The PDK used here is IHP SG13G2 with a modified .lib file: the timing, capacitance and power values were changed, while the .lef, .gds and wire RC files are unchanged. All results below are for the modified .lib, and differ from what the original PDK gives.

[src/rtl/clk_div_pkg.sv]
// Shared types and defaults for the divided-clock controller.
// Holds the FSM state enum and the reset-time configuration constants.
package clk_div_pkg;

  localparam int          CNT_W_D    = 28;
  localparam int          BURST_W_D  = 8;
  localparam int unsigned DEF_HALF_D = 32'd12500000;

  typedef enum logic [1:0] {
    S_IDLE,
    S_HIGH,
    S_LOW,
    S_DONE
  } state_t;

endpackage

[src/rtl/clk_div_ctrl_half_period_counter.sv]
// Phase-length counter: counts 0..i_term-1 while enabled, wraps itself.
// Ports: clk, reset, i_clr (restart at 0), i_en, i_term, o_phase_end.
module half_period_counter #(
  parameter int CNT_W = 28
) (
  input  logic             clk,
  input  logic             reset,
  input  logic             i_clr,
  input  logic             i_en,
  input  logic [CNT_W-1:0] i_term,
  output logic             o_phase_end
);

  logic [CNT_W-1:0] r_cnt;
  logic             w_last;

  assign w_last      = (r_cnt == i_term - CNT_W'(1));
  assign o_phase_end = i_en & w_last;

  always_ff @(posedge clk) begin
    if (reset) begin
      r_cnt <= '0;
    end else if (i_clr) begin
      r_cnt <= '0;
    end else if (i_en) begin
      r_cnt <= w_last ? '0 : r_cnt + CNT_W'(1);
    end
  end

endmodule

[src/rtl/clk_div_ctrl.sv]
// Programmable divided-clock generator with burst, stop and done sequencing.
// Ports: clk/reset, cfg_valid/ready/half/bursts, start, stop, busy, done,
//        out_clk, tick, cycles_left. All outputs registered.
module clk_div_ctrl
  import clk_div_pkg::*;
#(
  parameter int          CNT_W    = CNT_W_D,
  parameter int          BURST_W  = BURST_W_D,
  parameter int unsigned DEF_HALF = DEF_HALF_D
) (
  input  logic               clk,
  input  logic               reset,
  input  logic               cfg_valid,
  output logic               cfg_ready,
  input  logic [CNT_W-1:0]   cfg_half,
  input  logic [BURST_W-1:0] cfg_bursts,
  input  logic               start,
  input  logic               stop,
  output logic               busy,
  output logic               done,
  output logic               out_clk,
  output logic               tick,
  output logic [BURST_W-1:0] cycles_left
);

  state_t               r_state, w_state;
  logic                 r_out_clk, w_out_clk;
  logic                 r_tick, w_tick;
  logic                 r_busy, w_busy;
  logic                 r_done, w_done;
  logic                 r_cfg_ready, w_cfg_ready;
  logic [BURST_W-1:0]   r_left, w_left;
  logic [CNT_W-1:0]     r_half, w_half;
  logic [BURST_W-1:0]   r_burst, w_burst;
  logic                 r_stop_pend, w_stop_pend;
  logic                 w_cnt_clr;
  logic                 w_cnt_en;
  logic                 w_phase_end;
  logic                 w_stopping;
  logic [CNT_W-1:0]     w_cfg_half_c;

  half_period_counter #(
    .CNT_W (CNT_W)
  ) u_cnt (
    .clk         (clk),
    .reset       (reset),
    .i_clr       (w_cnt_clr),
    .i_en        (w_cnt_en),
    .i_term      (r_half),
    .o_phase_end (w_phase_end)
  );

  assign w_cfg_half_c = (cfg_half == '0) ? CNT_W'(1) : cfg_half;
  // A stop arriving on the final LOW cycle still wins over completion.
  assign w_stopping   = r_stop_pend | stop;

  always_comb begin
    w_state     = r_state;
    w_out_clk   = r_out_clk;
    w_tick      = 1'b0;
    w_busy      = r_busy;
    w_done      = 1'b0;
    w_cfg_ready = r_cfg_ready;
    w_left      = r_left;
    w_half      = r_half;
    w_burst     = r_burst;
    w_stop_pend = r_stop_pend;
    w_cnt_clr   = 1'b0;
    w_cnt_en    = 1'b0;
    unique case (r_state)
      S_IDLE: begin
        w_cfg_ready = 1'b1;
        if (cfg_valid) begin
          w_half  = w_cfg_half_c;
          w_burst = cfg_bursts;
        end
        if (start) begin
          w_state     = S_HIGH;
          w_out_clk   = 1'b1;
          w_tick      = 1'b1;
          w_busy      = 1'b1;
          w_cfg_ready = 1'b0;
          w_left      = cfg_valid ? cfg_bursts : r_burst;
          w_stop_pend = 1'b0;
          w_cnt_clr   = 1'b1;
        end
      end
      S_HIGH: begin
        w_cnt_en = 1'b1;
        if (stop) w_stop_pend = 1'b1;
        if (w_phase_end) begin
          w_state   = S_LOW;
          w_out_clk = 1'b0;
        end
      end
      S_LOW: begin
        w_cnt_en = 1'b1;
        if (stop) w_stop_pend = 1'b1;
        if (w_phase_end) begin
          if (w_stopping) begin
            w_state     = S_IDLE;
            w_busy      = 1'b0;
            w_cfg_ready = 1'b1;
            w_left      = '0;
            w_stop_pend = 1'b0;
          end else if (r_burst != '0 && r_left <= BURST_W'(1)) begin
            w_state = S_DONE;
            w_busy  = 1'b0;
            w_done  = 1'b1;
            w_left  = '0;
          end else begin
            w_state   = S_HIGH;
            w_out_clk = 1'b1;
            w_tick    = 1'b1;
            if (r_burst != '0) w_left = r_left - BURST_W'(1);
          end
        end
      end
      S_DONE: begin
        w_state     = S_IDLE;
        w_cfg_ready = 1'b1;
      end
      default: begin
        w_state = S_IDLE;
      end
    endcase
  end

  always_ff @(posedge clk) begin
    if (reset) begin
      r_state     <= S_IDLE;
      r_out_clk   <= 1'b0;
      r_tick      <= 1'b0;
      r_busy      <= 1'b0;
      r_done      <= 1'b0;
      r_cfg_ready <= 1'b1;
      r_left      <= '0;
      r_half      <= CNT_W'(DEF_HALF);
      r_burst     <= '0;
      r_stop_pend <= 1'b0;
    end else begin
      r_state     <= w_state;
      r_out_clk   <= w_out_clk;
      r_tick      <= w_tick;
      r_busy      <= w_busy;
      r_done      <= w_done;
      r_cfg_ready <= w_cfg_ready;
      r_left      <= w_left;
      r_half      <= w_half;
      r_burst     <= w_burst;
      r_stop_pend <= w_stop_pend;
    end
  end

  assign out_clk     = r_out_clk;
  assign tick        = r_tick;
  assign busy        = r_busy;
  assign done        = r_done;
  assign cfg_ready   = r_cfg_ready;
  assign cycles_left = r_left;

endmodule
[config.mk]
export PLATFORM = ihp-sg13g2
export DESIGN_NAME = clk_div_ctrl
export DESIGN_NICKNAME = d
export VERILOG_FILES = /design/src/rtl/clk_div_pkg.sv /design/src/rtl/clk_div_ctrl_half_period_counter.sv /design/src/rtl/clk_div_ctrl.sv
export SDC_FILE = /design/constraint.sdc
export NUM_CORES = 1
export LEC_CHECK = 0
export BUFFER_PORTS_ARGS = -buffer_cell sg13g2_buf_2
export CAP_MARGIN = 15
export CORE_MARGIN = 18
export CORE_UTILIZATION = 55
export DETAILED_ROUTE_END_ITERATION = 10
export GPL_ROUTABILITY_DRIVEN = 0
export LIB_FILES = /design/modified/sg13g2_stdcell_typ_1p20V_25C.lib
export PLACE_DENSITY_LB_ADDON = 0.1
export SYNTH_ARGS = -nofsm -noshare
export SYNTH_HDL_FRONTEND = slang
export SYNTH_HIERARCHICAL = 1
export SYNTH_SLANG_ARGS = --single-unit
[constraint.sdc]
create_clock -name clk -period 5.01 [get_ports clk]
set_clock_uncertainty 0.15 [all_clocks]
set_input_delay 0.501 -clock clk [delete_from_list [all_inputs] [get_ports clk]]
set_output_delay 0.501 -clock clk [all_outputs]
set_load 0.01 [all_outputs]
[ihp-sg13g2_excerpts/config.mk]
# Some lines of ihp-sg13g2/config.mk
# A value set with ?= is a default, which the design's own settings replace.
export DONT_USE_CELLS += \
sg13g2_lgcp_1 \
sg13g2_sighold \
sg13g2_slgcp_1 \
sg13g2_dfrbp_2
export MIN_ROUTING_LAYER    ?= Metal2
export MAX_ROUTING_LAYER    ?= Metal5
[ihp-sg13g2_excerpts/tech.lef]
# Some lines of ihp-sg13g2/lef/sg13g2_tech.lef
LAYER Metal1
  TYPE ROUTING ;
  DIRECTION HORIZONTAL ;
  PITCH 0.42 ;
  WIDTH 0.16 ;
END Metal1
LAYER Metal2
  TYPE ROUTING ;
  DIRECTION VERTICAL ;
  PITCH 0.48 ;
  WIDTH 0.20 ;
END Metal2
LAYER Metal3
  TYPE ROUTING ;
  DIRECTION HORIZONTAL ;
  PITCH 0.42 ;
  WIDTH 0.20 ;
END Metal3
LAYER Metal4
  TYPE ROUTING ;
  DIRECTION VERTICAL ;
  PITCH 0.48 ;
  WIDTH 0.20 ;
END Metal4
LAYER Metal5
  TYPE ROUTING ;
  DIRECTION HORIZONTAL ;
  PITCH 0.42 ;
  WIDTH 0.20 ;
END Metal5
# Some lines of ihp-sg13g2/lef/sg13g2_stdcell.lef
SITE CoreSite
  CLASS CORE ;
  SIZE 0.48 BY 3.78 ;
END CoreSite
[ihp-sg13g2_excerpts/setRC.tcl]
# Some lines of ihp-sg13g2/setRC.tcl
# kohm/um and pF/um, for estimates until the routed wires are extracted.
set_layer_rc -layer Metal2 -resistance 2.53519E-03 -capacitance 1.69121E-04
set_layer_rc -layer Metal3 -resistance 1.54329E-03 -capacitance 1.82832E-04
set_layer_rc -layer Metal4 -resistance 6.31424E-04 -capacitance 1.66454E-04
set_layer_rc -layer Metal5 -resistance 6.84051E-04 -capacitance 8.57431E-05
set_wire_rc -signal -resistance 2.07259E-03 -capacitance 1.73072E-04
set_wire_rc -clock -resistance 2.48603E-03 -capacitance 1.44812E-04
[ihp-sg13g2_excerpts/modified/cells.lib]
/* modified .lib (not the original values) */
/* Excerpt of the modified library that the flow read. Cells: for some kinds of gate, the type with
   the most instances after synthesis of run 1. Some cells of the worst setup path after synthesis
   of run 1 are included. Delay tables are given for some arcs of that path, cut to the rows and
   columns near its slews and loads. Further tables are examples, with their first few index points
   only. Other cells, attributes and tables are omitted. */
/* /design/modified/sg13g2_stdcell_typ_1p20V_25C.lib (modified) */
library (sg13g2_stdcell_typ_1p20V_25C) {
  delay_model : table_lookup;
  capacitive_load_unit (1,pf);
  leakage_power_unit : "1pW";
  time_unit : "1ns";
  voltage_unit : "1V";
  input_threshold_pct_fall : 50;
  input_threshold_pct_rise : 50;
  nom_voltage : 1.2;
  output_threshold_pct_fall : 50;
  output_threshold_pct_rise : 50;
  slew_lower_threshold_pct_fall : 20;
  slew_lower_threshold_pct_rise : 20;
  slew_upper_threshold_pct_fall : 80;
  slew_upper_threshold_pct_rise : 80;
  power_lut_template (POWER_7x7ds1) {
    variable_1 : input_transition_time;
    variable_2 : total_output_net_capacitance;
  }
  lu_table_template (TIMING_DELAY_7x7ds1) {
    variable_1 : input_net_transition;
    variable_2 : total_output_net_capacitance;
  }
  power_lut_template (passive_POWER_7x1ds1) {
    variable_1 : input_transition_time;
  }
  cell (sg13g2_a21oi_1) {
    area : 9.072;
    cell_leakage_power : 157.978;
    pin (Y) {
      direction : "output";
      function : "!((A1*A2)+B1)";
      timing () {
        related_pin : "A1";
        timing_sense : negative_unate;
        timing_type : combinational;
        cell_rise (TIMING_DELAY_7x7ds1) {
          index_1 ("0.0186, 0.0966, 0.174");
          index_2 ("0.001, 0.0234");
          values ( \
            "0.0576995, 0.219805", \
            "0.0893568, 0.259729", \
            "0.106686, 0.293296" \
          );
        }
      }
      internal_power () {
        related_pin : "B1";
        rise_power (POWER_7x7ds1) {
          index_1 ("0.0186, 0.0966, 0.174");
          index_2 ("0.001, 0.0234");
          values ( \
            "0.00216068, 0.00259179", \
            "0.00210341, 0.00235201", \
            "0.00225179, 0.00227825" \
          );
        }
      }
    }
    pin (A1) {
      direction : "input";
      capacitance : 0.00265225;
    }
    pin (A2) {
      direction : "input";
      capacitance : 0.00268355;
    }
    pin (B1) {
      direction : "input";
      capacitance : 0.0025329;
    }
  }
  cell (sg13g2_and2_1) {
    area : 9.072;
    cell_leakage_power : 156.875;
    pin (X) {
      direction : "output";
      function : "(A*B)";
      timing () {
        related_pin : "A";
        timing_sense : positive_unate;
        timing_type : combinational;
        cell_rise (TIMING_DELAY_7x7ds1) {
          index_1 ("0.0186, 0.0966, 0.174");
          index_2 ("0.001, 0.0234");
          values ( \
            "0.0749162, 0.152643", \
            "0.111291, 0.190117", \
            "0.13516, 0.21492" \
          );
        }
      }
    }
    pin (A) {
      direction : "input";
      capacitance : 0.00221203;
    }
    pin (B) {
      direction : "input";
      capacitance : 0.00220642;
    }
  }
  cell (sg13g2_buf_1) {
    area : 7.2576;
    cell_leakage_power : 114.73;
    pin (X) {
      direction : "output";
      function : "A";
    }
    pin (A) {
      direction : "input";
      capacitance : 0.00219549;
    }
  }
  cell (sg13g2_buf_8) {
    area : 23.5872;
    pin (X) {
      direction : "output";
      function : "A";
      timing () {
        related_pin : "A";
        timing_sense : positive_unate;
        timing_type : combinational;
        cell_rise (TIMING_DELAY_7x7ds1) {
          index_1 ("0.0186, 0.0966");
          index_2 ("0.001, 0.1872");
          values ( \
            "0.0899513, 0.207225", \
            "0.150822, 0.269989" \
          );
        }
      }
    }
    pin (A) {
      direction : "input";
      capacitance : 0.00830881;
    }
  }
  cell (sg13g2_dfrbpq_1) {
    area : 48.9888;
    cell_leakage_power : 648.355;
    pin (Q) {
      direction : "output";
      function : "IQ";
      timing () {
        related_pin : "CLK";
        timing_sense : non_unate;
        timing_type : rising_edge;
        cell_fall (TIMING_DELAY_7x7ds1) {
          index_1 ("0.0186, 0.0966");
          index_2 ("0.001, 0.0234");
          values ( \
            "0.174342, 0.236303", \
            "0.21684, 0.278944" \
          );
        }
      }
    }
    pin (CLK) {
      direction : "input";
      capacitance : 0.0025758;
      internal_power () {
        rise_power (passive_POWER_7x1ds1) {
          index_1 ("0.0186, 0.0966, 0.174");
          values ( \
            "0.0114887, 0.0110869, 0.0111144" \
          );
        }
      }
    }
    pin (D) {
      direction : "input";
      capacitance : 0.00132025;
    }
    pin (RESET_B) {
      direction : "input";
      capacitance : 0.00473059;
    }
    ff (IQ,IQN) {
      clear : "RESET_B'";
      clocked_on : "CLK";
      next_state : "D";
    }
  }
  cell (sg13g2_inv_1) {
    area : 5.4432;
    cell_leakage_power : 63.0032;
    pin (Y) {
      direction : "output";
      function : "!(A)";
      timing () {
        related_pin : "A";
        timing_sense : negative_unate;
        timing_type : combinational;
        cell_rise (TIMING_DELAY_7x7ds1) {
          index_1 ("0.0186, 0.0966, 0.174");
          index_2 ("0.001, 0.0234");
          values ( \
            "0.0271454, 0.112064", \
            "0.0525801, 0.16814", \
            "0.0652863, 0.21256" \
          );
        }
      }
    }
    pin (A) {
      direction : "input";
      capacitance : 0.00260938;
    }
  }
  cell (sg13g2_mux2_1) {
    area : 18.144;
    cell_leakage_power : 401.533;
    pin (X) {
      direction : "output";
      function : "(!S*A0)+(S*A1)";
      timing () {
        related_pin : "A0";
        timing_sense : positive_unate;
        timing_type : combinational;
        cell_rise (TIMING_DELAY_7x7ds1) {
          index_1 ("0.0186, 0.0966, 0.174");
          index_2 ("0.001, 0.0234, 0.039");
          values ( \
            "0.149304, 0.282764, 0.366653", \
            "0.216419, 0.350508, 0.434579", \
            "0.26209, 0.397866, 0.482208" \
          );
        }
      }
    }
    pin (A0) {
      direction : "input";
      capacitance : 0.00316983;
    }
    pin (A1) {
      direction : "input";
      capacitance : 0.00328846;
    }
    pin (S) {
      direction : "input";
      capacitance : 0.00575735;
    }
  }
  cell (sg13g2_nand2_1) {
    area : 7.2576;
    cell_leakage_power : 97.4947;
    pin (Y) {
      direction : "output";
      function : "!(A*B)";
      timing () {
        related_pin : "B";
        timing_sense : negative_unate;
        timing_type : combinational;
        cell_fall (TIMING_DELAY_7x7ds1) {
          index_1 ("0.0966, 0.174");
          index_2 ("0.001, 0.0234, 0.039");
          values ( \
            "0.0799905, 0.22118, 0.307568", \
            "0.0991214, 0.263121, 0.353763" \
          );
        }
      }
      internal_power () {
        related_pin : "B";
        rise_power (POWER_7x7ds1) {
          index_1 ("0.0186, 0.0966, 0.174");
          index_2 ("0.001, 0.0234, 0.039");
          values ( \
            "0.00289641, 0.00311548, 0.00307883", \
            "0.00266989, 0.00291335, 0.00292106", \
            "0.00284264, 0.00282178, 0.00287688" \
          );
        }
      }
    }
    pin (A) {
      direction : "input";
      capacitance : 0.00343426;
    }
    pin (B) {
      direction : "input";
      capacitance : 0.00354396;
    }
  }
  cell (sg13g2_nor2_1) {
    area : 7.2576;
    cell_leakage_power : 116.093;
    pin (Y) {
      direction : "output";
      function : "!(A+B)";
    }
    pin (A) {
      direction : "input";
      capacitance : 0.003588;
    }
    pin (B) {
      direction : "input";
      capacitance : 0.00344449;
    }
  }
  cell (sg13g2_nor4_1) {
    area : 10.8864;
    pin (Y) {
      direction : "output";
      function : "!(A+B+C+D)";
      timing () {
        related_pin : "C";
        timing_sense : negative_unate;
        timing_type : combinational;
        cell_rise (TIMING_DELAY_7x7ds1) {
          index_1 ("0.0186, 0.0966, 0.174");
          index_2 ("0.001, 0.0234");
          values ( \
            "0.17476, 0.652541", \
            "0.217603, 0.698793", \
            "0.247999, 0.742614" \
          );
        }
      }
    }
    pin (A) {
      direction : "input";
      capacitance : 0.00352436;
    }
    pin (B) {
      direction : "input";
      capacitance : 0.00354354;
    }
    pin (C) {
      direction : "input";
      capacitance : 0.00350735;
    }
    pin (D) {
      direction : "input";
      capacitance : 0.00334246;
    }
  }
  cell (sg13g2_o21ai_1) {
    area : 9.072;
    cell_leakage_power : 154.501;
    pin (Y) {
      direction : "output";
      function : "!((A1+A2)*B1)";
      timing () {
        related_pin : "A2";
        timing_sense : negative_unate;
        timing_type : combinational;
        cell_fall (TIMING_DELAY_7x7ds1) {
          index_1 ("0.174, 0.3294");
          index_2 ("0.001, 0.0234");
          values ( \
            "0.152801, 0.401234", \
            "0.183313, 0.495744" \
          );
        }
      }
    }
    pin (A1) {
      direction : "input";
      capacitance : 0.00380985;
    }
    pin (A2) {
      direction : "input";
      capacitance : 0.00377488;
    }
    pin (B1) {
      direction : "input";
      capacitance : 0.00362688;
    }
  }
  cell (sg13g2_or3_1) {
    area : 12.7008;
    pin (X) {
      direction : "output";
      function : "(A+B+C)";
      timing () {
        related_pin : "B";
        timing_sense : positive_unate;
        timing_type : combinational;
        cell_fall (TIMING_DELAY_7x7ds1) {
          index_1 ("0.0966, 0.174");
          index_2 ("0.001, 0.0234");
          values ( \
            "0.317232, 0.47", \
            "0.359653, 0.515632" \
          );
        }
      }
    }
    pin (A) {
      direction : "input";
      capacitance : 0.00264611;
    }
    pin (B) {
      direction : "input";
      capacitance : 0.00257818;
    }
    pin (C) {
      direction : "input";
      capacitance : 0.00245114;
    }
  }
  cell (sg13g2_or4_1) {
    area : 14.5152;
    cell_leakage_power : 220.914;
    pin (X) {
      direction : "output";
      function : "(A+B+C+D)";
    }
    pin (A) {
      direction : "input";
      capacitance : 0.00263961;
    }
    pin (B) {
      direction : "input";
      capacitance : 0.00254709;
    }
    pin (C) {
      direction : "input";
      capacitance : 0.00251368;
    }
    pin (D) {
      direction : "input";
      capacitance : 0.00242994;
    }
  }
  cell (sg13g2_tiehi) {
    area : 7.2576;
    cell_leakage_power : 100.454;
    pin (L_HI) {
      direction : "output";
      function : "1";
    }
  }
  cell (sg13g2_xnor2_1) {
    area : 14.5152;
    cell_leakage_power : 229.825;
    pin (Y) {
      direction : "output";
      function : "!(A^B)";
      timing () {
        related_pin : "A";
        timing_sense : non_unate;
        timing_type : combinational;
        cell_rise (TIMING_DELAY_7x7ds1) {
          index_1 ("0.0186, 0.0966");
          index_2 ("0.001, 0.0234, 0.039");
          values ( \
            "0.0636434, 0.218106, 0.323326", \
            "0.0958672, 0.255742, 0.361388" \
          );
        }
      }
    }
    pin (A) {
      direction : "input";
      capacitance : 0.00652128;
    }
    pin (B) {
      direction : "input";
      capacitance : 0.00590244;
    }
  }
}
(results with the modified .lib)
### Word level (Yosys, flattened, before mapping)

Cells that the tools add are included.

| storage, ports and cells | value |
|---|---|
| input bits | 41 |
| word-level logic and storage cells | 90 |
| bits in registers | 80 |
| output and inout bits | 13 |

| cells by class | value |
|---|---|
| bitwise logic cells | 4 |
| multiplexer cells | 42 |
| add/subtract/negate cells | 3 |
| $lt $le $gt $ge | 1 |
| eq/ne operators | 12 |
| reductions and logical operators | 17 |

Operators with widths:

| cell | number |
|---|---|
| $mux W28 | 2 |
| $mux W8 | 6 |
| $add A28 B1 Y28 const B | 1 |
| $eq A28 B28 Y1 | 1 |
| $logic_not A28 Y1 | 1 |
| $sub A28 B1 Y28 const B | 1 |
| $mux W1 | 22 |
| $pmux W8 S2 | 1 |
| $mux W2 | 5 |
| $pmux W1 S3 | 3 |
| $le A8 B1 Y1 const B | 1 |
| $ne A2 B2 Y1 const B | 4 |
| $pmux W2 S4 | 1 |
| $reduce_and A4 Y1 | 2 |
| $reduce_bool A8 Y1 | 1 |
| $sub A8 B1 Y8 const B | 1 |
| $reduce_and A3 Y1 | 2 |
| $reduce_and A6 Y1 | 1 |
| $reduce_bool A3 Y1 | 2 |
| $eq A2 B2 Y1 const B | 2 |
| $ne A2 B1 Y1 const B | 2 |
| $ne A4 B4 Y1 const B | 1 |
| $pmux W1 S2 | 2 |
| $reduce_and A2 Y1 | 2 |
| 10 further kinds | 12 |

### Longest topological paths before layout

Gate-level depths: netlist of run 1.

| depth | value |
|---|---|
| word-level depth | 6 |
| gate-level depth with buffers | 15 |
| gate-level depth less buffers | 12 |

### By module

Netlist of run 1, hierarchy kept.

By module, submodules not included:

| module | cells each | times used | sequential area each (µm²) | area each (µm²) |
|---|---|---|---|---|
| clk_div_ctrl | 310 | 1 | 2547.4 | 4835.1 |
| half_period_counter | 313 | 1 | 1371.7 | 4336.3 |

### Least setup slack after synthesis of run 1

OpenSTA, ideal clock, no wires.

| timing | value |
|---|---|
| path type | register to register |
| start point | register r_half[2] |
| end point | register r_left[7] (netlist: cycles_left[7]) |
| slack | 1.270 ns |
| required time | 4.667 ns |
| arrival | 3.397 ns |
| buffers on the path | 2 |
| library setup time | 0.193 ns |
| period minus slack after synthesis | 3.740 ns |
| cell stages (with the launch flop) | 14 |
| cells stage by stage | dfrbpq_1 > or4_1 > o21ai_1 > o21ai_1 > or3_1 > nor4_1 > and4_1 > buf_8 > buf_8 > and2_1 > nand2_1 > a21oi_1 > nand3_1 > o21ai_1 |

| between the ends | value |
|---|---|
| cells in the longest elaborated chain, start to end | 5 |

Ends and longest elaborated chain:

| element | line | RTL |
|---|---|---|
| start: declaration | clk_div_ctrl.sv:33 | `logic [CNT_W-1:0] r_half, w_half;` |
| start signal: assignment | clk_div_ctrl.sv:138 | `r_half <= CNT_W'(DEF_HALF);` |
| start signal: assignment | clk_div_ctrl.sv:149 | `r_half <= w_half;` |
| $sub A28 B1 Y28 | clk_div_ctrl_half_period_counter.sv:17 | `assign w_last = (r_cnt == i_term - CNT_W'(1));` |
| $eq A28 B28 Y1 | clk_div_ctrl_half_period_counter.sv:17 |  |
| $and A1 B1 Y1 | clk_div_ctrl_half_period_counter.sv:18 | `assign o_phase_end = i_en & w_last;` |
| via w_phase_end | clk_div_ctrl.sv:38 | `logic w_phase_end;` |
| $ne A2 B1 Y1 (no line) | - |  |
| $reduce_and A4 Y1 (no line) | - |  |
| end signal: assignment | clk_div_ctrl.sv:148 | `r_left <= w_left;` |
| end: declaration | clk_div_ctrl.sv:32 | `logic [BURST_W-1:0] r_left, w_left;` |

The timed path passes the listed nets, and every way through them passes these cells.
A chain may end at the register's enable or synchronous reset.

### Final worst setup path of run 1

| timing | value |
|---|---|
| start point | register r_half[2] |
| end point | register r_left[3] (netlist: cycles_left[3]) |

The elaborated chain is that of the path after synthesis.

### The excerpt's cells in the synthesized netlist of run 1

Instances and area:

| cell type | number | area of all instances (µm²) |
|---|---|---|
| nand2_1 | 118 | 856.4 |
| dfrbpq_1 | 80 | 3919.1 |
| a21oi_1 | 67 | 607.8 |
| o21ai_1 | 31 | 281.2 |
| xnor2_1 | 30 | 435.5 |
| nor2_1 | 28 | 203.2 |
| buf_1 | 25 | 181.4 |
| nor4_1 | 24 | 261.3 |
| inv_1 | 23 | 125.2 |
| mux2_1 | 12 | 217.7 |
| and2_1 | 11 | 99.8 |
| or4_1 | 5 | 72.6 |
| or3_1 | 4 | 50.8 |
| buf_8 | 2 | 47.2 |
| tiehi | 2 | 14.5 |
| other types (17) | 161 | 1797.7 |
| all cells | 623 | 9171.4 |

### Slew, load and delay along the worst setup path after synthesis of run 1

OpenSTA, ideal clock, no wires.

| start of the path | value |
|---|---|
| path type | register to register |
| clock arrival at the launching flip-flop | 0.0000 ns |

Arcs:

| cell type | arc | edge in and out | slew at the input (ns) | fanout | load (pF) | cell delay (ns) | arrival at the output (ns) |
|---|---|---|---|---|---|---|---|
| dfrbpq_1 | CLK -> Q | rise -> fall | 0.0000 | 5 | 0.0224 | 0.2232 | 0.2232 |
| or4_1 | A -> X | fall -> fall | 0.0855 | 4 | 0.0131 | 0.5190 | 0.7422 |
| o21ai_1 | A1 -> Y | fall -> rise | 0.1507 | 2 | 0.0077 | 0.3216 | 1.0638 |
| o21ai_1 | A2 -> Y | rise -> fall | 0.2474 | 1 | 0.0025 | 0.1864 | 1.2502 |
| or3_1 | B -> X | fall -> fall | 0.1272 | 1 | 0.0035 | 0.3511 | 1.6013 |
| nor4_1 | C -> Y | fall -> rise | 0.0746 | 1 | 0.0020 | 0.2280 | 1.8293 |
| and4_1 | A -> X | rise -> rise | 0.1849 | 2 | 0.0110 | 0.2361 | 2.0654 |
| buf_8 | A -> X | rise -> rise | 0.0816 | 10 | 0.0321 | 0.1589 | 2.2243 |
| buf_8 | A -> X | rise -> rise | 0.0517 | 10 | 0.0259 | 0.1315 | 2.3558 |
| and2_1 | A -> X | rise -> rise | 0.0448 | 6 | 0.0203 | 0.1545 | 2.5103 |
| nand2_1 | B -> Y | rise -> fall | 0.1074 | 1 | 0.0027 | 0.0935 | 2.6038 |
| a21oi_1 | A1 -> Y | fall -> rise | 0.0654 | 4 | 0.0149 | 0.1806 | 2.7844 |
| nand3_1 | B -> Y | rise -> fall | 0.2034 | 6 | 0.0221 | 0.3420 | 3.1264 |
| o21ai_1 | A2 -> Y | fall -> rise | 0.2885 | 1 | 0.0013 | 0.2706 | 3.3971 |

| at the end point | value |
|---|---|
| arrival | 3.3971 ns |
| required time | 4.6669 ns |
| slack | 1.2698 ns |

(results with the modified .lib)
==> summary.md, run 1 <==
| Metric | Value |
|---|---|
| Storage cell area | 3920 µm² |
| Max cap viols | 0 |
| Pwr dens | 162 nW/µm² |
| Hold Path Depth | 3 |
| Fmax | 0.242 GHz |
| Fill cell count | 830 |
| Syn avg cell area | 14.7 µm² |
| Routed Antenna Nets | 0 |
| Failing checks | max-fanout violations |
| Tap Count | 0 |
| Htree depth | 4 |
| Post-synthesis instance total | 623 |
| FF+latch count, synth | 80 |
| Commonest non-fill, non-tap cell in the layout | nand2_1 |
| Slew margin rel. | 68.6% |
| Metal2 Routed Length | 9660 µm |
| Io pins | 54 |
| Run status | complete, but fails checks |
| Via count | 4826 |
| Critical Path RT | 5.27 ns |
| CP endpoint kind | flip-flop |
| Register-to-register setup slack | 0.88 ns |
| WS Path Type | flip-flop to flip-flop |
| Critical path's slowest cell | or4_1 |
| Vias per cell | 6.18 |
| Initial Util | 57.2% |
| Layout cell share with drive strength beyond 1 | 9.86% |
| CORE AREA | 16000 µm² |
| Cell repeated most along the worst path | o21ai_1 |
| Clock transition at path regs | 0.06 ns |
| Synth-to-layout area growth | 16.5% |
| Sequential share of the synthesized area | 42.7% |
| Dpl hpwl | 14200 µm |
| DRC viols | 0 |
| Dpl ws | 0.945 ns |
| Reg2reg end | cycles_left[3] |
| Initial antenna violation count | 0 |
| Largest net degree at the start of global routing | 17 |
| R2r worst-path depth | 13 |
| Routed wire length per instance | 22.8 µm |
| DIE AREA | 27300 µm² |
| Final Hold Fails | 0 |
| WP data arrival | 4.39 ns |
| Max-fanout violation count | 1 |
| Final Power | 0.00173 W |
| Post-CTS Setup Inserts | 0 |
| Port bufs | 53 |
| Final worst setup slack | 0.877 ns |
| Most frequent cells in the layout | 118 x nand2_1, 80 x dfrbpq_1, 80 x tiehi, 67 x a21oi_1, 53 x buf_2 |
| Vias in the first global route | 4822 |
| Multi-input gate area | 4860 µm² |
| DP Area | 10200 µm² |
| Min-delay worst type | primary input to flip-flop |
| Setup Total Neg Slack | 0 ns |
| Nets | 824 |
| Root Buffer | buf_4 |
| Die Y | 165 µm |
| Global-route wire length before repair | 29300 µm |
| CP cell instances | or4_1 > or4_1 > nor3_1 > o21ai_1 > a221oi_1 > and4_1 > and2_1 > nand2_1 > a21oi_1 > nand2_2 > buf_1 > o21ai_1 > o21ai_1 |
| Top FF cell, synth | dfrbpq_1 |
| GRT Util Overall | 9.27% |
| Fin crit share | 82.5% |
| CTS tree | built |
| Metal3 wire length | 7330 µm |
| CP top delay family | simple AND/OR/NAND/NOR gates |
| WL final | 17800 µm |
| TritonCTS Buffers | 17 |
| Crit path buf inv count | 1 |
| # rows | 33 |
| Hold Path Sink | r_burst[7] |
| Lkg Pwr | 596 nW |
| Post-CTS sizing | 0 |
| Crit-path max cell delay | 0.58 ns |
| Min Hold Slack | 0.0396 ns |
| Remaining Overflow, GRT | 0 |
| Ant. Diodes | 0 |
| 1st-pass router iterations | 4 |
| Peak supply drop | 0.000956 V |
| Die Wd | 165 µm |
| Metal4 WL | 835 µm |
| Design area | 10700 µm² |
| Clock insertion delay at the later pin of the skew report | 0.57 ns |
| Final setup violation count | 0 |
| Worst Tran Pin Value | 0.787 ns |
| Synth Cell Area | 9170 µm² |
| Max-slew violations | 0 |
| First DRT Iteration DRCs | 360 |
| Critical R2R Launch | r_half[2] |
| Crit start category | flip-flop |
| Worst-path fanout max | 8 |
| Yosys warns | 4 |
| Post-synth cell types | 32 |
| Hold-fix buffers, CTS | 0 |
| Hold Crit Start | cfg_bursts[7] |
| Clock Path Buffers | 2 |
| Final min period | 4.13 ns |
| CTS Sinks | 80 |
| RSZ-0062 raised after global routing | no |
## worst register-to-register path: stages, from the launching register on
cell,delay [ns]
dfrbpq_1,0.27
or4_1,0.58
or4_1,0.52
nor3_1,0.26
o21ai_1,0.21
a221oi_1,0.22
and4_1,0.33
and2_1,0.22
nand2_1,0.11
a21oi_1,0.23
nand2_2,0.12
buf_1,0.29
o21ai_1,0.32
o21ai_1,0.16
## how the worst max path moves through the flow
stage,startpoint,to,slack [ns],depth (start not counted)
CTS,r_half[2],cycles_left[3],0.92,14
finish,r_half[2],cycles_left[3],0.88,13
floorplan,r_half[2],cycles_left[7],1.27,13
global placement,r_half[2],cycles_left[7],1.06,13
global route,r_half[2],cycles_left[7],0.47,14
detailed placement,r_half[2],cycles_left[3],0.94,13
## power by group
part / total [W] / switching (W) / internal, W
Combinational: 0.000176 / 0.0000869 / 0.0000889
Sequential: 0.000939 / 0.0000221 / 0.000917
Clock: 0.000619 / 0.000158 / 0.000461
Total: 0.00173 / 0.000267 / 0.00147
## registers in the layout, indices dropped and copies added, names as in the netlist, 2 cells and up
name         cells
r_burst          8
cycles_left      8
r_half          28
r_state          2
u_cnt/r_cnt     28
## logic make-up after synthesis
group	share of synthesized area (%)
AO/OA/AOI/OAI	13.2
XOR/XNOR	7.76
buffers and inverters	4.15
flip-flops	42.7
multiplexers	2.37
other	0.158
AND/OR/NAND/NOR	29.6
## synthesized netlist by cell type (3+ instances only)
| cell | n | share of area (%) |
|---|---|---|
| or4_1 | 5 | 0.79 |
| xnor2_1 | 30 | 4.7 |
| nor3_1 | 26 | 2.6 |
| and4_1 | 5 | 0.79 |
| nor4_2 | 4 | 0.95 |
| nor2b_1 | 14 | 1.4 |
| o21ai_1 | 31 | 3.1 |
| dfrbpq_1 | 80 | 43 |
| nor2_1 | 28 | 2.2 |
| mux2_1 | 12 | 2.4 |
| nand2b_1 | 7 | 0.69 |
| nand4_1 | 12 | 1.4 |
| nand3_1 | 32 | 3.2 |
| or3_1 | 4 | 0.55 |
| a221oi_1 | 11 | 1.7 |
| buf_2 | 3 | 0.30 |
| inv_1 | 23 | 1.4 |
| a22oi_1 | 10 | 1.2 |
| buf_1 | 25 | 2.0 |
| nor4_1 | 24 | 2.8 |
| xor2_1 | 19 | 3.0 |
| nand2_1 | 118 | 9.3 |
| a21o_1 | 3 | 0.42 |
| a21oi_1 | 67 | 6.6 |
| nand3b_1 | 3 | 0.42 |
| and3_1 | 7 | 0.97 |
| and2_1 | 11 | 1.1 |
## stage by stage
| stage | instances | util [%] |
|---|---|---|
| 2_1_floorplan | 701 | - |
| 3_3_place_gp | 760 | 63.7 |
| 3_5_place_dp | 760 | 63.7 |
| 4_1_cts | 777 | 66.2 |
| 5_1_grt | 781 | 66.6 |
| 6_report | 781 | 66.6 |
## final cells by class
cell class,count,area share (%)
Sequential cell,80,36.7
Clock buffer,17,3.67
Inverter,23,1.17
Timing Repair Buffer,93,7.56
Multi-Input combinational cell,488,45.5
Tie cell,80,5.44
## layer usage
metal	vias up	part of all wire [%]	GRT usage (%)
Metal1	2485	-	-
Metal2	2169	54	23.7
Metal3	170	41	14.1
Metal4	2	4.7	0.387
Metal5	-	0.0056	0
No activity file was read; power rests on OpenSTA's default activity.
==> inputs of run 2 (changes only) <==
ABC_AREA = 1   (was default)
clock period = 4 ns   (was 5.01 ns; I/O delays follow)
(results with the modified .lib)
==> run 2 against run 1 <==
Effect of this change: combinational power grew to 5.3 times the previous value; the run ends with max-fanout violations, negative setup slack unresolved; critical path depth grew 17; wire length grew 1.9%; largest power group unchanged; cell count grew 22%; register-to-register slack lost 1.3 ns; non-clock buffer count grew 69.
==> summary.md, run 2 <==
| Metric | Value |
|---|---|
| Final setup violation count | 43 (was 0) |
| Hold Crit Start | cfg_half[23] (was cfg_bursts[7]) |
| Max-fanout violation count | 1 (unchanged) |
| Final min period | 4.46 ns (was 4.13 ns) |
| Most instantiated library cell after synthesis | inv_1 (was nand2_1) |
| Nets | 978 (was 824) |
| Placed cell count | 895 (was 760) |
| WS Path Type | flip-flop to flip-flop (unchanged) |
| FF+latch count, synth | 80 (unchanged) |
| Max-slew violations | 0 (unchanged) |
| Min Hold Slack | 0.0232 ns (was 0.0396 ns) |
| Ant. Diodes | 0 (unchanged) |
| CORE AREA | 16700 µm² (was 16000 µm²) |
| CP top delay family | simple AND/OR/NAND/NOR gates (unchanged) |
| Vias in the first global route | 5037 (was 4822) |
| Most frequent cells in the layout | 113 x inv_1, 109 x buf_1, 81 x nand2_1, 80 x tiehi, 78 x dfrbpq_1 (was 118 x nand2_1, 80 x dfrbpq_1, 80 x tiehi, 67 x a21oi_1, 53 x buf_2) |
| TritonCTS Buffers | 17 (unchanged) |
| Metal2 Routed Length | 10200 µm (was 9660 µm) |
| RSZ-0062 raised after global routing | yes (was no) |
| WP data arrival | 4.74 ns (was 4.39 ns) |
| Post-synth cell types | 27 (was 32) |
| Largest regs | r_half: 28 flops, u_cnt/r_cnt: 28 flops (unchanged) |
| Tap Count | 0 (unchanged) |
| Routed Antenna Nets | 0 (unchanged) |
| Pwr dens | 269 nW/µm² (was 162 nW/µm²) |
| Crit start category | flip-flop (unchanged) |
| Initial Util | 55.9% (was 57.2%) |
| Hold Path Depth | 3 (unchanged) |
| Final worst setup slack | -0.455 ns (was 0.877 ns) |
| GRT Util Overall | 9.06% (was 9.27%) |
| 1st-pass router iterations | 5 (was 4) |
| Htree depth | 4 (unchanged) |
| Design area | 11800 µm² (was 10700 µm²) |
| Final Hold Fails | 0 (unchanged) |
| Fmax | 0.224 GHz (was 0.242 GHz) |
| Dpl hpwl | 14200 µm (about the same) |
| Fin crit share | 111% (was 82.5%) |
| Storage cell area | 3920 µm² (about the same) |
| WL final | 18200 µm (was 17800 µm) |
| Metal3 wire length | 7050 µm (was 7330 µm) |
| Clock transition at path regs | 0.06 ns (about the same) |
| Post-synth top cells | 116 x inv_1, 103 x a21oi_1, 89 x nand2_1, 80 x dfrbpq_1 (was 118 x nand2_1, 80 x dfrbpq_1, 67 x a21oi_1, 32 x nand3_1, 31 x o21ai_1) |
| Min-delay worst type | primary input to flip-flop (unchanged) |
| Failing checks | max-fanout violations, negative setup slack (was max-fanout violations) |
| Io pins | 54 (unchanged) |
| Clock insertion delay at the later pin of the skew report | 0.58 ns (was 0.57 ns) |
| Port bufs | 53 (unchanged) |
| DRC viols | 0 (unchanged) |
| Worst path depth | 30 (was 13) |
| Vias per cell | 5.35 (was 6.18) |
| Layout cell share with drive strength beyond 1 | 15.3% (was 9.86%) |
| Worst-path fanout max | 5 (was 8) |
| Slew margin rel. | 74.5% (was 68.6%) |
| Synth Cell Area | 9320 µm² (was 9170 µm²) |
| Max cap viols | 0 (unchanged) |
| Synth-to-layout area growth | 26.9% (was 16.5%) |
| Metal4 WL | 915 µm (was 835 µm) |
| Clock Path Buffers | 2 (unchanged) |
| Final non-filler cell total | 950 (was 781) |
| Via count | 5079 (was 4826) |
| DIE AREA | 27600 µm² (was 27300 µm²) |
| Lkg Pwr | 544 nW (was 596 nW) |
| Peak supply drop | 0.00526 V (was 0.000956 V) |
| Synth top area cells | dfrbpq_1 42%, a21oi_1 10%, xnor2_1 9.2% (was dfrbpq_1 43%, nand2_1 9.3%, a21oi_1 6.6%) |
| Crit path from | r_half[1] (was r_half[2]) |
| Worst Tran Pin Value | 0.638 ns (was 0.787 ns) |
| First DRT Iteration DRCs | 271 (was 360) |
| Multi-input gate area | 4660 µm² (was 4860 µm²) |
| Commonest non-fill, non-tap cell in the layout | inv_1 (was nand2_1) |
| Fill cell count | 838 (was 830) |
| Crit-path max cell delay | 0.24 ns (was 0.58 ns) |
| Initial antenna violation count | 0 (unchanged) |
| Global-route wire length before repair | 29800 µm (was 29300 µm) |
| Post-synthesis instance total | 701 (was 623) |
| DP Area | 10800 µm² (was 10200 µm²) |
| Sequential share of the synthesized area | 42.1% (was 42.7%) |
| Yosys top cell area share | 42.1% (was 42.7%) |
| Syn avg cell area | 13.3 µm² (was 14.7 µm²) |
| CTS tree | built (unchanged) |
| Root Buffer | buf_4 (unchanged) |
| Remaining Overflow, GRT | 0 (unchanged) |
| Die Y | 166 µm (was 165 µm) |
| Routed wire length per instance | 19.1 µm (was 22.8 µm) |
| Synth area leader | dfrbpq_1 (unchanged) |
| # rows | 34 (was 33) |
| Largest net degree at the start of global routing | 17 (unchanged) |
| Yosys warns | 4 (unchanged) |
| Critical path's slowest cell | dfrbpq_2 (was or4_1) |
| CP endpoint kind | flip-flop (unchanged) |
| Die Wd | 166 µm (was 165 µm) |
| Critical R2R Launch | r_half[1] (was r_half[2]) |
| CTS Sinks | 80 (unchanged) |
| Critical Path RT | 4.28 ns (was 5.27 ns) |
| Crit path buf inv count | 8 (was 1) |
| R2r worst-path depth | 30 (was 13) |
| Run status | complete, but fails checks (unchanged) |
| Top FF cell, synth | dfrbpq_1 (unchanged) |
[run 2: kinds of logic after synthesis]
group                  Yosys count  synth area share [%]
AND/OR/NAND/NOR                257                  23.2
buffers and inverters          150                  9.99
flip-flops                      80                  42.1
other                            2                 0.156
AO/OA/AOI/OAI                  150                  15.0
XOR/XNOR                        62                  9.66
[run 2: final timing paths]
check | to | slack [ns]
min reg2reg | r_half[27] | 0.22
max reg2reg | cycles_left[4] | -0.46
min | r_half[23] | 0.02
max | cycles_left[4] | -0.46
[run 2: what timing repair did]
action / in CTS / in global routing
hold buffers: 3 / 2
endpoints found under the setup margin: 39 / 44
setup buffers: 17 / 6
resized for setup: 36 / 15
endpoints found under the hold margin: 3 / 2
pin swaps: 11 / 8
[run 2: area by class of cell]
type,instances,share of cell area (%)
Clock buffer,32,4.23
Tie cell,80,4.91
Timing Repair Buffer,162,12.1
Inverter,127,6.12
Sequential cell,80,33.2
Multi-Input combinational cell,469,39.4
[run 2: per-layer routing]
| metal | up-vias | global-route usage [%] | share of wire (%) |
|---|---|---|---|
| Metal1 | 2707 | - | - |
| Metal2 | 2209 | 24.8 | 56 |
| Metal3 | 163 | 12.6 | 39 |
| Metal4 | 0 | 0.460 | 5.0 |
| Metal5 | - | 0 | 0 |
[run 2: through the flow]
step | setup WS, ns | power [W] | TNS [ns] | util (%)
2_1_floorplan | -0.205 | 0.00196 | -1.91 | -
3_3_place_gp | -0.221 | 0.00224 | -2.54 | 65.0
3_5_place_dp | -0.439 | 0.00227 | -7.78 | 65.0
4_1_cts | -0.317 | 0.00317 | -5.38 | 70.3
5_1_grt | -0.880 | 0.00334 | -30.01 | 71.0
6_report | -0.455 | 0.00318 | -11.80 | 71.0
[run 2: tightest hold or removal path: cells and delay by family]
kind                   cells  cell delay, ns
AOI/OAI and AO/OA          2            0.18
buffers and inverters      1            0.09
[run 2: where the power goes]
| group | total, W | switching [W] | internal (W) |
|---|---|---|---|
| clock | 0.000878 | 0.000222 | 0.000656 |
| sequential | 0.00137 | 0.0000694 | 0.00130 |
| combinational | 0.000933 | 0.000497 | 0.000436 |
| total | 0.00318 | 0.000788 | 0.00240 |
